[src/rtl/otp_auth_fsm_param.sv]
// otp_auth_fsm_param: captures a generated OTP, collects keypad digits with delete, compares them and drives unlock/expiry/lockout status
// Ports: clk, reset (sync, active-low); start opens a session from IDLE; otp_in/otp_valid deliver the generated OTP;
// user_digit/user_latch/user_del edit the entry buffer; otp and user_otp_out expose captured OTP and entry (digit 0 in MS bits);
// digit_cnt, wrng_atmpt, unlock, expired, locked report progress; state exposes the FSM encoding.
module otp_auth_fsm_param #(
  parameter int N_DIGITS       = 4,
  parameter int DIGIT_W        = 4,
  parameter int MAX_ATTEMPTS   = 3,
  parameter int EXPIRE_CYCLES  = 2500,
  parameter int HOLD_CYCLES    = 250,
  parameter int LOCKOUT_CYCLES = 1000
) (
  input  logic                                 clk,
  input  logic                                 reset,
  input  logic                                 start,
  input  logic [N_DIGITS*DIGIT_W-1:0]          otp_in,
  input  logic                                 otp_valid,
  input  logic [DIGIT_W-1:0]                   user_digit,
  input  logic                                 user_latch,
  input  logic                                 user_del,
  output logic [N_DIGITS*DIGIT_W-1:0]          otp,
  output logic [N_DIGITS*DIGIT_W-1:0]          user_otp_out,
  output logic [$clog2(N_DIGITS+1)-1:0]        digit_cnt,
  output logic [$clog2(MAX_ATTEMPTS+1)-1:0]    wrng_atmpt,
  output logic                                 unlock,
  output logic                                 expired,
  output logic                                 locked,
  output logic [2:0]                           state
);
  localparam int OW = N_DIGITS*DIGIT_W;
  localparam int CW = $clog2(N_DIGITS+1);
  localparam int AW = $clog2(MAX_ATTEMPTS+1);
  localparam int TW = $clog2(EXPIRE_CYCLES+1);
  localparam int HM = HOLD_CYCLES > LOCKOUT_CYCLES ? HOLD_CYCLES : LOCKOUT_CYCLES;
  localparam int HW = $clog2(HM+1);
  typedef enum logic [2:0] {IDLE, WAIT_OTP, ENTER, CHECK, UNLOCK, EXPIRED, LOCKOUT} state_t;
  state_t st, st_n;
  logic [OW-1:0] otp_n, buf_n;
  logic [CW-1:0] cnt_n;
  logic [AW-1:0] wrng_n;
  logic [TW-1:0] timer, timer_n;
  logic [HW-1:0] hold, hold_n;
  logic unlock_n, expired_n, locked_n;
  assign state = st;
  always_ff @(posedge clk) begin
    if (!reset) begin
      st <= IDLE;
      otp <= '0;
      user_otp_out <= '0;
      digit_cnt <= '0;
      wrng_atmpt <= '0;
      unlock <= 1'b0;
      expired <= 1'b0;
      locked <= 1'b0;
      timer <= '0;
      hold <= '0;
    end else begin
      st <= st_n;
      otp <= otp_n;
      user_otp_out <= buf_n;
      digit_cnt <= cnt_n;
      wrng_atmpt <= wrng_n;
      unlock <= unlock_n;
      expired <= expired_n;
      locked <= locked_n;
      timer <= timer_n;
      hold <= hold_n;
    end
  end
  always_comb begin
    st_n = st;
    otp_n = otp;
    buf_n = user_otp_out;
    cnt_n = digit_cnt;
    wrng_n = wrng_atmpt;
    unlock_n = unlock;
    expired_n = expired;
    locked_n = locked;
    timer_n = timer;
    hold_n = hold;
    case (st)
      IDLE: if (start) st_n = WAIT_OTP;
      WAIT_OTP: if (otp_valid) begin
        otp_n = otp_in;
        timer_n = '0;
        st_n = ENTER;
      end
      ENTER: begin
        timer_n = timer + 1'b1;
        // expiry wins over any same-cycle keypad strobe
        if (timer == TW'(EXPIRE_CYCLES-1)) begin
          st_n = EXPIRED;
          expired_n = 1'b1;
          hold_n = '0;
        end else if (user_latch) begin
          for (int i = 0; i < N_DIGITS; i++)
            if (i == int'(digit_cnt)) buf_n[(N_DIGITS-1-i)*DIGIT_W +: DIGIT_W] = user_digit;
          cnt_n = digit_cnt + 1'b1;
          if (digit_cnt == CW'(N_DIGITS-1)) st_n = CHECK;
        end else if (user_del && digit_cnt != '0) begin
          for (int i = 0; i < N_DIGITS; i++)
            if (i == int'(digit_cnt) - 1) buf_n[(N_DIGITS-1-i)*DIGIT_W +: DIGIT_W] = '0;
          cnt_n = digit_cnt - 1'b1;
        end
      end
      CHECK: if (otp == user_otp_out) begin
        st_n = UNLOCK;
        unlock_n = 1'b1;
        hold_n = '0;
      end else begin
        wrng_n = wrng_atmpt + 1'b1;
        if (wrng_atmpt == AW'(MAX_ATTEMPTS-1)) begin
          st_n = LOCKOUT;
          locked_n = 1'b1;
          hold_n = '0;
        end else begin
          st_n = ENTER;
          buf_n = '0;
          cnt_n = '0;
        end
      end
      UNLOCK, EXPIRED: if (hold == HW'(HOLD_CYCLES-1)) st_n = IDLE; else hold_n = hold + 1'b1;
      LOCKOUT: if (hold == HW'(LOCKOUT_CYCLES-1)) st_n = IDLE; else hold_n = hold + 1'b1;
      default: st_n = IDLE;
    endcase
    // everything reads zero whenever the FSM sits in IDLE, including on the entering edge
    if (st_n == IDLE) begin
      otp_n = '0;
      buf_n = '0;
      cnt_n = '0;
      wrng_n = '0;
      unlock_n = 1'b0;
      expired_n = 1'b0;
      locked_n = 1'b0;
      timer_n = '0;
      hold_n = '0;
    end
  end
endmodule

[config.mk]
export PLATFORM = ihp-sg13g2
export DESIGN_NAME = otp_auth_fsm_param
export DESIGN_NICKNAME = d
export VERILOG_FILES = /design/src/rtl/otp_auth_fsm_param.sv
export SDC_FILE = /design/constraint.sdc
export NUM_CORES = 1
export LEC_CHECK = 0
export ABC_CLOCK_PERIOD_IN_PS = 1700
export BUFFER_PORTS_ARGS = -buffer_cell sg13g2_buf_2
export CELL_PAD_IN_SITES_DETAIL_PLACEMENT = 0
export CELL_PAD_IN_SITES_GLOBAL_PLACEMENT = 1
export CORE_MARGIN = 17
export CORE_UTILIZATION = 45
export CTS_CLUSTER_DIAMETER = 40
export DETAILED_ROUTE_END_ITERATION = 12
export PLACE_DENSITY = 0.87
export SYNTH_ARGS = -nofsm -noshare
export SYNTH_HDL_FRONTEND = slang
export SYNTH_SLANG_ARGS = --single-unit
export TNS_END_PERCENT = 50
[constraint.sdc]
create_clock -name clk -period 1.7 [get_ports clk]
set_input_delay 0.255 -clock clk [delete_from_list [all_inputs] [get_ports clk]]
set_output_delay 0.255 -clock clk [all_outputs]
set_load 0.005 [all_outputs]
==> results.json, run 1 <==
{
  "setup_viol": 0,
  "synth_area_um2": 6497,
  "hold_violations": 0,
  "synthCells": 389,
  "yosysTopAreaCellShare_pct": 49.01,
  "viasPerCell": 5.484,
  "grt_pass1_vias": 3238,
  "slew_headroom_pct": 87.16,
  "numPortBuffers": 68,
  "metal3_length_um": 5528,
  "cap_viol_max_count": 0,
  "hpwl_um": 10390,
  "syn_to_final_growth_pct": 25.89,
  "gp_congestion": 0.5049,
  "reg2reg_depth": 9,
  "whs_path_depth": 3,
  "ys_warn_count": 1,
  "period_share_pct": 93.08,
  "dieArea_um2": 23770,
  "clkLatencyLatePin_ns": 0.33,
  "finalPower_mw": 3.596,
  "fin_nets": 590,
  "synth_comb_area_leader": "simple AND/OR/NAND/NOR gates",
  "root_buffer": "buf_4",
  "cts_made_buffers": 17,
  "start_kind": "flip-flop",
  "p_sw_mw": 0.6495,
  "most-common-layout-cells": "76 x buf_2, 65 x tiehi, 61 x dfrbpq_1",
  "status": "finished with violations",
  "synth-simple-area-share_pct": 26.33,
  "layout_commonest_cell": "buf_2",
  "synthFlopType": "dfrbpq_1",
  "die_h_um": 154.2,
  "final-seq-area_um2": 3192,
  "intPower_mw": 2.946,
  "finClkSkew_ns": 0.004467,
  "dr_total_vias": 3164,
  "hold_buffers": 0,
  "drc": 0,
  "cts-htree-levels": 4,
  "critPathMaxFanout": 4,
  "hold_ws_ns": 0.08921,
  "drive_gt1_share_pct": 21.32,
  "synth_top_cell_by_area": "dfrbpq_1",
  "dr.pass1.iters": 4,
  "p_seq_share_pct": 58.6,
  "ir_worst_vdd_mv": 7.528,
  "clkTransAtPathRegs_ns": 0.03,
  "critPathSlowestCell": "and4_2",
  "wl_metal2_um": 7379,
  "antennaDiodeCount": 0,
  "route.metal4.wl_um": 429,
  "antenna_found_initial": 0,
  "ys_types": 34,
  "taps": 0,
  "boundaryPins": 69,
  "crit_path_max_incr_delay_ns": 0.26,
  "regToRegSetupSlack_ns": 0.12,
  "hold_class": "in2reg",
  "start_util_pct": 46.39,
  "clockPowerShare_pct": 33.7,
  "yosys-top-cells-area": "dfrbpq_1 49%, nand2_1 6.4%, a21oi_1 6.3%, xor2_1 4.0%, mux2_1 3.9%",
  "switching_share_pct": 18.06,
  "grt_remaining_overflow": 0,
  "failed_checks": "fanout limit",
  "drt.antenna.violating_nets": 0,
  "critPathKind": "reg2reg",
  "fanout_violations": 1,
  "max-clock-path-buffers": 2,
  "cts.sinks": 65,
  "synth_compound_area_share_pct": 11.14,
  "ys_seq_area_share_pct": 49.01,
  "wirelength_um": 13340,
  "required_ns": 1.91,
  "grt_first_pass_wirelength_um": 21180,
  "wire_per_inst_um": 23.13,
  "fillerInstances": 784,
  "synth-xor-area-share_pct": 4.468,
  "cts_tree": "done",
  "die_w_um": 154.2,
  "pwr-share-comb_pct": 7.7,
  "synth_area_per_cell_um2": 16.70,
  "grt_max_degree": 17,
  "synth.ff_latch_count": 65,
  "synthMuxAreaShare_pct": 3.910,
  "multi_input_area_um2": 3034,
  "tightestPinTransition_ns": 0.3220,
  "critical_path_arrival_ns": 1.79,
  "slew_viol_final": 0,
  "power_density_nw_per_um2": 439.7,
  "end_kind": "flip-flop",
  "crit_chain": "xor2_1 > nor4_2 > and4_2 > a221oi_1 > buf_2 > buf_2 > nor2b_2 > mux2_1 > nor2b_1",
  "rows": 31,
  "fmax_mhz": 632.0,
  "leakage_nw": 398.8,
  "drt_iter0_drc": 189,
  "coreArea_um2": 14010,
  "grt.total_usage_pct": 7.948,
  "final.min_clock_period_ns": 1.582,
  "crit_top_cell": "buf_2"
}
power groups by stage:
stage / clock [mW] / combinational (mW) / sequential (mW)
2_1_floorplan: 0 / 0.200 / 2.13
3_3_place_gp: 0 / 0.252 / 2.13
3_5_place_dp: 0 / 0.252 / 2.13
4_1_cts: 1.24 / 0.254 / 2.11
5_1_grt: 1.32 / 0.310 / 2.11
6_report: 1.21 / 0.278 / 2.11
synth_stat cells, drive strengths merged, types with 9 or more instances:
| master | instances |
|---|---|
| o21ai | 24 |
| a21oi | 45 |
| dfrbpq | 65 |
| nand3 | 18 |
| xor2 | 18 |
| buf | 17 |
| nand2b | 9 |
| nand2 | 57 |
| nor3 | 9 |
| nor2 | 26 |
| nor2b | 23 |
| mux2 | 14 |
critical path, delay by kind of cell, from the launching register on:
family / cells / cell delay [ns]
and+or+nand+nor: 4 / 0.71
DFF: 1 / 0.20
buffers and inverters: 2 / 0.20
muxes: 1 / 0.15
xor gates and xnor gates: 1 / 0.12
AOI/OAI and AO/OA: 1 / 0.10
area by class of cell:
| class | instances | share of cell area [%] |
|---|---|---|
| Timing Repair Buffer | 109 | 11.80 |
| Tie cell | 65 | 5.768 |
| Multi-Input combinational cell | 298 | 37.09 |
| Inverter | 8 | 0.5324 |
| Clock buffer | 17 | 4.791 |
| Sequential cell | 65 | 39.02 |
| Clock inverter | 15 | 0.9982 |
sequential cells by signal, indices dropped and copies added, names as in the netlist:
| signal | cells |
|---|---|
| otp | 16 |
| user_otp_out | 16 |
| timer | 12 |
| hold | 10 |
| digit_cnt | 3 |
| state | 3 |
| wrng_atmpt | 2 |
| expired | 1 |
| locked | 1 |
| unlock | 1 |
routing by layer:
layer	up-vias	part of all wire (%)	global-route usage [%]
Metal1	1692	-	-
Metal2	1400	55	21.11
Metal3	70	41	11.79
Metal4	2	3.2	0
Metal5	-	0.045	0
what timing repair did:
action | 4_1_cts | 5_1_grt
resized for setup | 1 | 21
pin swaps | 0 | 8
setup buffers | 0 | 7
endpoints found under the setup margin | 2 | 53
worst paths after layout:
kind,start,to
setup / recovery,otp[13],user_otp_out[15]
hold / removal,otp_in[15],otp[15]
setup reg to reg,otp[13],user_otp_out[15]
hold reg to reg,locked,locked
metrics by stage:
stage	util [%]	area (um^2)	instances	setup slack, ns	TNS (ns)
floorplan	-	6962	453	0.3528	0
global placement	53.93	7553	538	0.06142	0
detailed placement	53.93	7553	538	-0.002538	-0.002538
CTS	57.39	8038	570	0.02492	0
global route	58.40	8179	577	-0.02664	-0.2436
finish	58.40	8179	577	0.1177	0
kinds of logic after synthesis:
group                     Yosys count
and+or+nand+nor                   187
DFF                                65
xor gates and xnor gates           20
buffers and inverters              25
AOI/OAI and AO/OA                  77
other                               1
muxes                              14
Note: power is estimated with default switching activity, not from simulation.
==> inputs of run 2 (changes only) <==
--- a/config.mk
+++ b/config.mk
@@ -9,11 +9,12 @@
 export BUFFER_PORTS_ARGS = -buffer_cell sg13g2_buf_2
 export CELL_PAD_IN_SITES_DETAIL_PLACEMENT = 0
 export CELL_PAD_IN_SITES_GLOBAL_PLACEMENT = 1
+export CORE_ASPECT_RATIO = 0.75
 export CORE_MARGIN = 17
 export CORE_UTILIZATION = 45
 export CTS_CLUSTER_DIAMETER = 40
 export DETAILED_ROUTE_END_ITERATION = 12
-export PLACE_DENSITY = 0.87
+export PLACE_DENSITY = 0.94
 export SYNTH_ARGS = -nofsm -noshare
 export SYNTH_HDL_FRONTEND = slang
 export SYNTH_SLANG_ARGS = --single-unit
==> run 2 against run 1 <==
Global-route usage shrank 0.11 points. Largest power group unchanged. Flip-flop and latch count is the same. Register-to-register slack is essentially flat. Die area grew 0.36%. Core utilization shrank 0.90 points. The flow still finishes with violations (fanout limit). Critical path depth is the same. Final area shrank 0.82%. Clock power is essentially flat. Sequential share of layout area grew 0.26 points. Critical path type unchanged. Clock skew grew 0.0023 ns.
==> results.json, run 2 (same netlist as run 1, synthesis figures left out) <==
{
  "antenna_found_initial": 0,
  "cap_viol_max_count": 0,
  "layout_commonest_cell": "buf_2",
  "numPortBuffers": 68,
  "critPathKind": "reg2reg",
  "grt.total_usage_pct": 7.838,
  "grt_remaining_overflow": 0,
  "r2r_end": "digit_cnt[1]",
  "root_buffer": "buf_4",
  "clkLatencyLatePin_ns": 0.34,
  "die_h_um": 138.1,
  "start_kind": "flip-flop",
  "drive_gt1_share_pct": 20.42,
  "grtUsagemetal2_pct": 18.92,
  "required_ns": 1.91,
  "use_metal4_pct": 0,
  "boundaryPins": 69,
  "taps": 0,
  "whs_path_depth": 3,
  "cts_tree": "done",
  "antennaDiodeCount": 0,
  "fanout_violations": 1,
  "leakage_nw": 411.0,
  "slew_viol_final": 0,
  "r2r-start": "otp[10]",
  "drt_iter0_drc": 178,
  "wirelength_um": 13250,
  "cts.sinks": 65,
  "dr_total_vias": 3133,
  "grt_max_degree": 17,
  "finClkSkew_ns": 0.006721,
  "hpwl_um": 10490,
  "critPathMaxFanout": 7,
  "end_kind": "flip-flop",
  "grt_pass1_vias": 3283,
  "fmax_mhz": 632.8,
  "syn_to_final_growth_pct": 24.85,
  "metal3_length_um": 5990,
  "power_density_nw_per_um2": 442.8,
  "final_util_pct": 57.50,
  "setup_viol": 0,
  "start_util_pct": 46.05,
  "cts-htree-levels": 4,
  "cts_made_buffers": 17,
  "top_usage_layer": "Metal2",
  "hold_class": "in2reg",
  "wl_metal2_um": 7050,
  "dieArea_um2": 23850,
  "rows": 27,
  "crit_chain": "xor2_1 > nor4_2 > and4_2 > a221oi_1 > buf_1 > buf_1 > o21ai_1 > nand2_1 > a21oi_1",
  "final.min_clock_period_ns": 1.580,
  "drc": 0,
  "hold_end": "otp[11]",
  "wire_per_inst_um": 23.32,
  "clkTransAtPathRegs_ns": 0.04,
  "rsz0062_at_grt": "yes",
  "setup_tns_ns": 0,
  "viasPerCell": 5.516,
  "crit_top_cell": "buf_1",
  "coreArea_um2": 14110,
  "dr.pass1.iters": 6,
  "route.metal4.wl_um": 206,
  "period_share_pct": 92.96,
  "failed_checks": "fanout limit",
  "drt.antenna.violating_nets": 0,
  "die_w_um": 172.8,
  "crit_path_max_incr_delay_ns": 0.26,
  "gp_congestion": 0.4971,
  "grt_first_pass_wirelength_um": 21250,
  "largest_registers": "otp x16, user_otp_out x16, timer x12",
  "max-clock-path-buffers": 2,
  "ir_worst_vdd_mv": 6.586,
  "reg2reg_depth": 9,
  "status": "finished with violations",
  "hold_violations": 0,
  "hold_buffers": 0,
  "use_metal3_pct": 12.97,
  "regToRegSetupSlack_ns": 0.12,
  "critical_path_arrival_ns": 1.79,
  "fin_nets": 581,
  "tightestPinTransition_ns": 0.4207,
  "critPathSlowestCell": "and4_2",
  "most-common-layout-cells": "75 x buf_2, 65 x tiehi, 64 x dfrbpq_1",
  "hp-start": "otp_in[11]",
  "slew_headroom_pct": 83.22
}
==> run 2: worst max-delay path: cells and delay by family (launching register included) <==
| kind | cells | cell delay (ns) |
|---|---|---|
| DFF | 1 | 0.21 |
| xor gates and xnor gates | 1 | 0.13 |
| AOI/OAI and AO/OA | 3 | 0.26 |
| buffers and inverters | 2 | 0.31 |
| and+or+nand+nor | 3 | 0.56 |
==> run 2: power breakdown <==
group	switching [mW]	internal (mW)
registers	0.0135	2.09
logic	0.158	0.115
clock network	0.475	0.735
total	0.647	2.94
==> run 2: through the flow <==
step | instances | power [mW] | instance area, um^2 | worst slack (ns) | hold slack [ns]
after floorplan | 453 | 2.325 | 6962 | 0.3528 | 0.2693
after global placement | 533 | 2.389 | 7562 | 0.09358 | 0.2771
after detailed placement | 533 | 2.395 | 7562 | 0.02172 | 0.2854
after CTS | 565 | 3.605 | 8047 | 0.06181 | 0.07932
after global routing | 568 | 3.718 | 8112 | -0.005645 | 0.06693
final | 568 | 3.592 | 8112 | 0.1197 | 0.08899
==> run 2: worst max path at each step <==
stage                     startpoint               to  slack (ns)  depth (start not counted)
after global routing        state[1]          hold[2]      -0.006                          8
after floorplan               otp[9]  user_otp_out[4]        0.35                          7
after CTS                     otp[9]     digit_cnt[1]        0.06                          9
after detailed placement     otp[10]     digit_cnt[1]        0.02                          9
after global placement       otp[10]  user_otp_out[5]        0.09                          7
final                        otp[10]     digit_cnt[1]        0.12                          9
==> run 2: metal layers <==
metal	vias to the layer above	part of all wire, %
Metal2	1414	53
Metal4	0	1.6
Metal1	1667	-
Metal3	52	45
Metal5	-	0
==> run 2: repair_timing <==
item                       4_1_cts  5_1_grt
pin swaps                        0        3
setup endpoints to repair        1       47
setup buffers                    0        3
resized for setup                1        9
==> run 2: final cells by class <==
class                      count  area (um^2)
tie                           65        471.7
inverter                       8        43.55
timing repair buffer         100        910.8
sequential                    65         3186
clock buffer                  17        391.9
fill                         796         5997
multi-input combinational    298         3026
clock inverter                15        81.65
==> inputs of run 3 (changes only) <==
--- a/config.mk
+++ b/config.mk
@@ -5,7 +5,7 @@
 export SDC_FILE = /design/constraint.sdc
 export NUM_CORES = 1
 export LEC_CHECK = 0
-export ABC_CLOCK_PERIOD_IN_PS = 1700
+export ABC_CLOCK_PERIOD_IN_PS = 1500
 export BUFFER_PORTS_ARGS = -buffer_cell sg13g2_buf_2
 export CELL_PAD_IN_SITES_DETAIL_PLACEMENT = 0
 export CELL_PAD_IN_SITES_GLOBAL_PLACEMENT = 1
==> constraint.sdc (replaced) <==
create_clock -name clk -period 1.5 [get_ports clk]
set_input_delay 0.225 -clock clk [delete_from_list [all_inputs] [get_ports clk]]
set_output_delay 0.225 -clock clk [all_outputs]
set_load 0.005 [all_outputs]
==> run 3 against run 2 <==
Final area increased by 7.6%. Fmax fell by 0.10%. Non-clock buffer count rose by 52. Highest routed layer is now Metal5. The run ends with fanout limit, setup timing unresolved. Worst setup slack got worse by 0.20 ns. First-iteration DRC count grew 19%. Routed wire length rose by 8.2%. Clock skew increased by 0.0012 ns. Via count grew 9.2%. Register-to-register slack worse by 0.20 ns.
==> results.json, run 3 (same netlist as run 1, synthesis figures left out) <==
{
  "status": "finished with violations",
  "failed_checks": "fanout limit, setup timing",
  "grt_remaining_overflow": 0,
  "syn_to_final_growth_pct": 34.29,
  "whs_path_depth": 3,
  "layout_commonest_cell": "buf_2",
  "root_buffer": "buf_4",
  "critPathSlowestCell": "nor4_2",
  "crit_chain": "xor2_1 > nor4_2 > buf_1 > and4_1 > a221oi_1 > buf_1 > o21ai_1 > buf_8 > mux2_1 > nor2b_2",
  "max-clock-path-buffers": 2,
  "boundaryPins": 69,
  "dr_total_vias": 3421,
  "hold_violations": 0,
  "power_density_nw_per_um2": 478.4,
  "die_h_um": 138.1,
  "wl_metal2_um": 7520,
  "drc": 0,
  "wire_per_inst_um": 23.11,
  "largest_registers": "otp x16, user_otp_out x16, timer x12",
  "antenna_found_initial": 0,
  "critical_path_arrival_ns": 1.80,
  "viasPerCell": 5.518,
  "fillerInstances": 746,
  "drt.antenna.violating_nets": 0,
  "final-seq-area_um2": 3211,
  "ir_worst_vdd_mv": 14.09,
  "r2r-start": "otp[14]",
  "hp-start": "otp_in[14]",
  "cp.depth": 10,
  "dieArea_um2": 23850,
  "grt_pass1_vias": 3351,
  "start_util_pct": 46.05,
  "hold_ws_ns": 0.05562,
  "drt_iter0_drc": 212,
  "hold_buffers": 0,
  "cts-htree-levels": 4,
  "clockPowerShare_pct": 33.2,
  "leakage_nw": 384.9,
  "reg2reg_depth": 10,
  "grt.total_usage_pct": 7.855,
  "drive_gt1_share_pct": 24.52,
  "finClkSkew_ns": 0.007918,
  "gp_congestion": 0.4933,
  "wirelength_um": 14330,
  "crit_path_max_incr_delay_ns": 0.20,
  "slew_viol_final": 0,
  "rows": 27,
  "tightestPinTransition_ns": 0.3913,
  "final.setup.worst_slack_ns": -0.08189,
  "setup_viol": 20,
  "post-place-cells": 562,
  "cap_viol_max_count": 0,
  "critPathBufInv": 3,
  "clkLatencyLatePin_ns": 0.34,
  "period_share_pct": 105.5,
  "metal3_length_um": 6209,
  "slew_headroom_pct": 84.39,
  "required_ns": 1.72,
  "clkTransAtPathRegs_ns": 0.03,
  "preCtsSetupSlack_ns": -0.06610,
  "fin_nets": 633,
  "start_kind": "flip-flop",
  "critPathMaxFanout": 4,
  "multi_input_area_um2": 3094,
  "dr.pass1.iters": 4,
  "most-common-layout-cells": "76 x buf_2, 65 x tiehi, 64 x buf_1",
  "numPortBuffers": 68,
  "taps": 0,
  "fmax_mhz": 632.2,
  "route.metal4.wl_um": 568,
  "cts_tree": "done",
  "hpwl_um": 10790,
  "setup.worst_path.start": "otp[14]",
  "hold_class": "in2reg",
  "pwr-share-comb_pct": 9.5,
  "coreArea_um2": 14110,
  "cts_made_buffers": 17,
  "grt_first_pass_wirelength_um": 21400,
  "intPower_mw": 3.398,
  "antennaDiodeCount": 0,
  "p_sw_mw": 0.7756,
  "critPathKind": "reg2reg",
  "cts.sinks": 65,
  "crit_top_cell": "buf_1",
  "rsz0062_at_grt": "yes",
  "final.min_clock_period_ns": 1.582,
  "switching_share_pct": 18.58,
  "grt_max_degree": 17,
  "die_w_um": 172.8,
  "p_seq_share_pct": 57.3,
  "fanout_violations": 1,
  "end_kind": "flip-flop",
  "stdcell_count": 620,
  "crit_family": "simple AND/OR/NAND/NOR gates"
}
## run 3: repair_timing
item,CTS,global route
setup buffers,6,20
resized for setup,8,44
pin swaps,5,17
setup endpoints to repair,53,62
## run 3: path summary, 6_finish.rpt
| kind | end | slack (ns) |
|---|---|---|
| max | user_otp_out[5] | -0.08 |
| min | otp[14] | 0.06 |
| max reg2reg | user_otp_out[5] | -0.08 |
| min reg2reg | expired | 0.29 |
## run 3: final cells by class
class                   instances  area share [%]
clock inverters                15          0.9357
clock buffers                  17           4.492
inverters                       8          0.4991
repair buffers                152           16.41
multi-input cells             298           35.45
flip-flops and latches         65           36.81
tie cells                      65           5.407
## run 3: metrics by stage
stage | TNS, ns | power [mW] | utilization [%] | cell area (um^2)
after floorplan | 0 | 2.635 | - | 6962
after global placement | -0.9450 | 2.715 | 55.11 | 7775
after detailed placement | -1.149 | 2.720 | 55.11 | 7775
after CTS | 0 | 4.119 | 59.20 | 8352
after global routing | -4.723 | 4.317 | 61.84 | 8725
final | -0.8755 | 4.174 | 61.84 | 8725
## run 3: metal layers
layer / track usage (%) / share of wire (%)
Metal2: 18.81 / 52
Metal4: 0.2042 / 4.0
Metal5: 0 / 0.22
Metal3: 12.96 / 43
## run 3: worst min-delay path: stages
cell,delay (ns)
buf_2,0.06
nand2_1,0.03
a21oi_1,0.04
## run 3: power by group through the flow
stage / clock network (mW) / logic [mW] / registers [mW]
global placement: 0 / 0.303 / 2.41
CTS: 1.41 / 0.324 / 2.39
finish: 1.38 / 0.399 / 2.39
global route: 1.49 / 0.433 / 2.39
detailed placement: 0 / 0.307 / 2.41
floorplan: 0 / 0.226 / 2.41
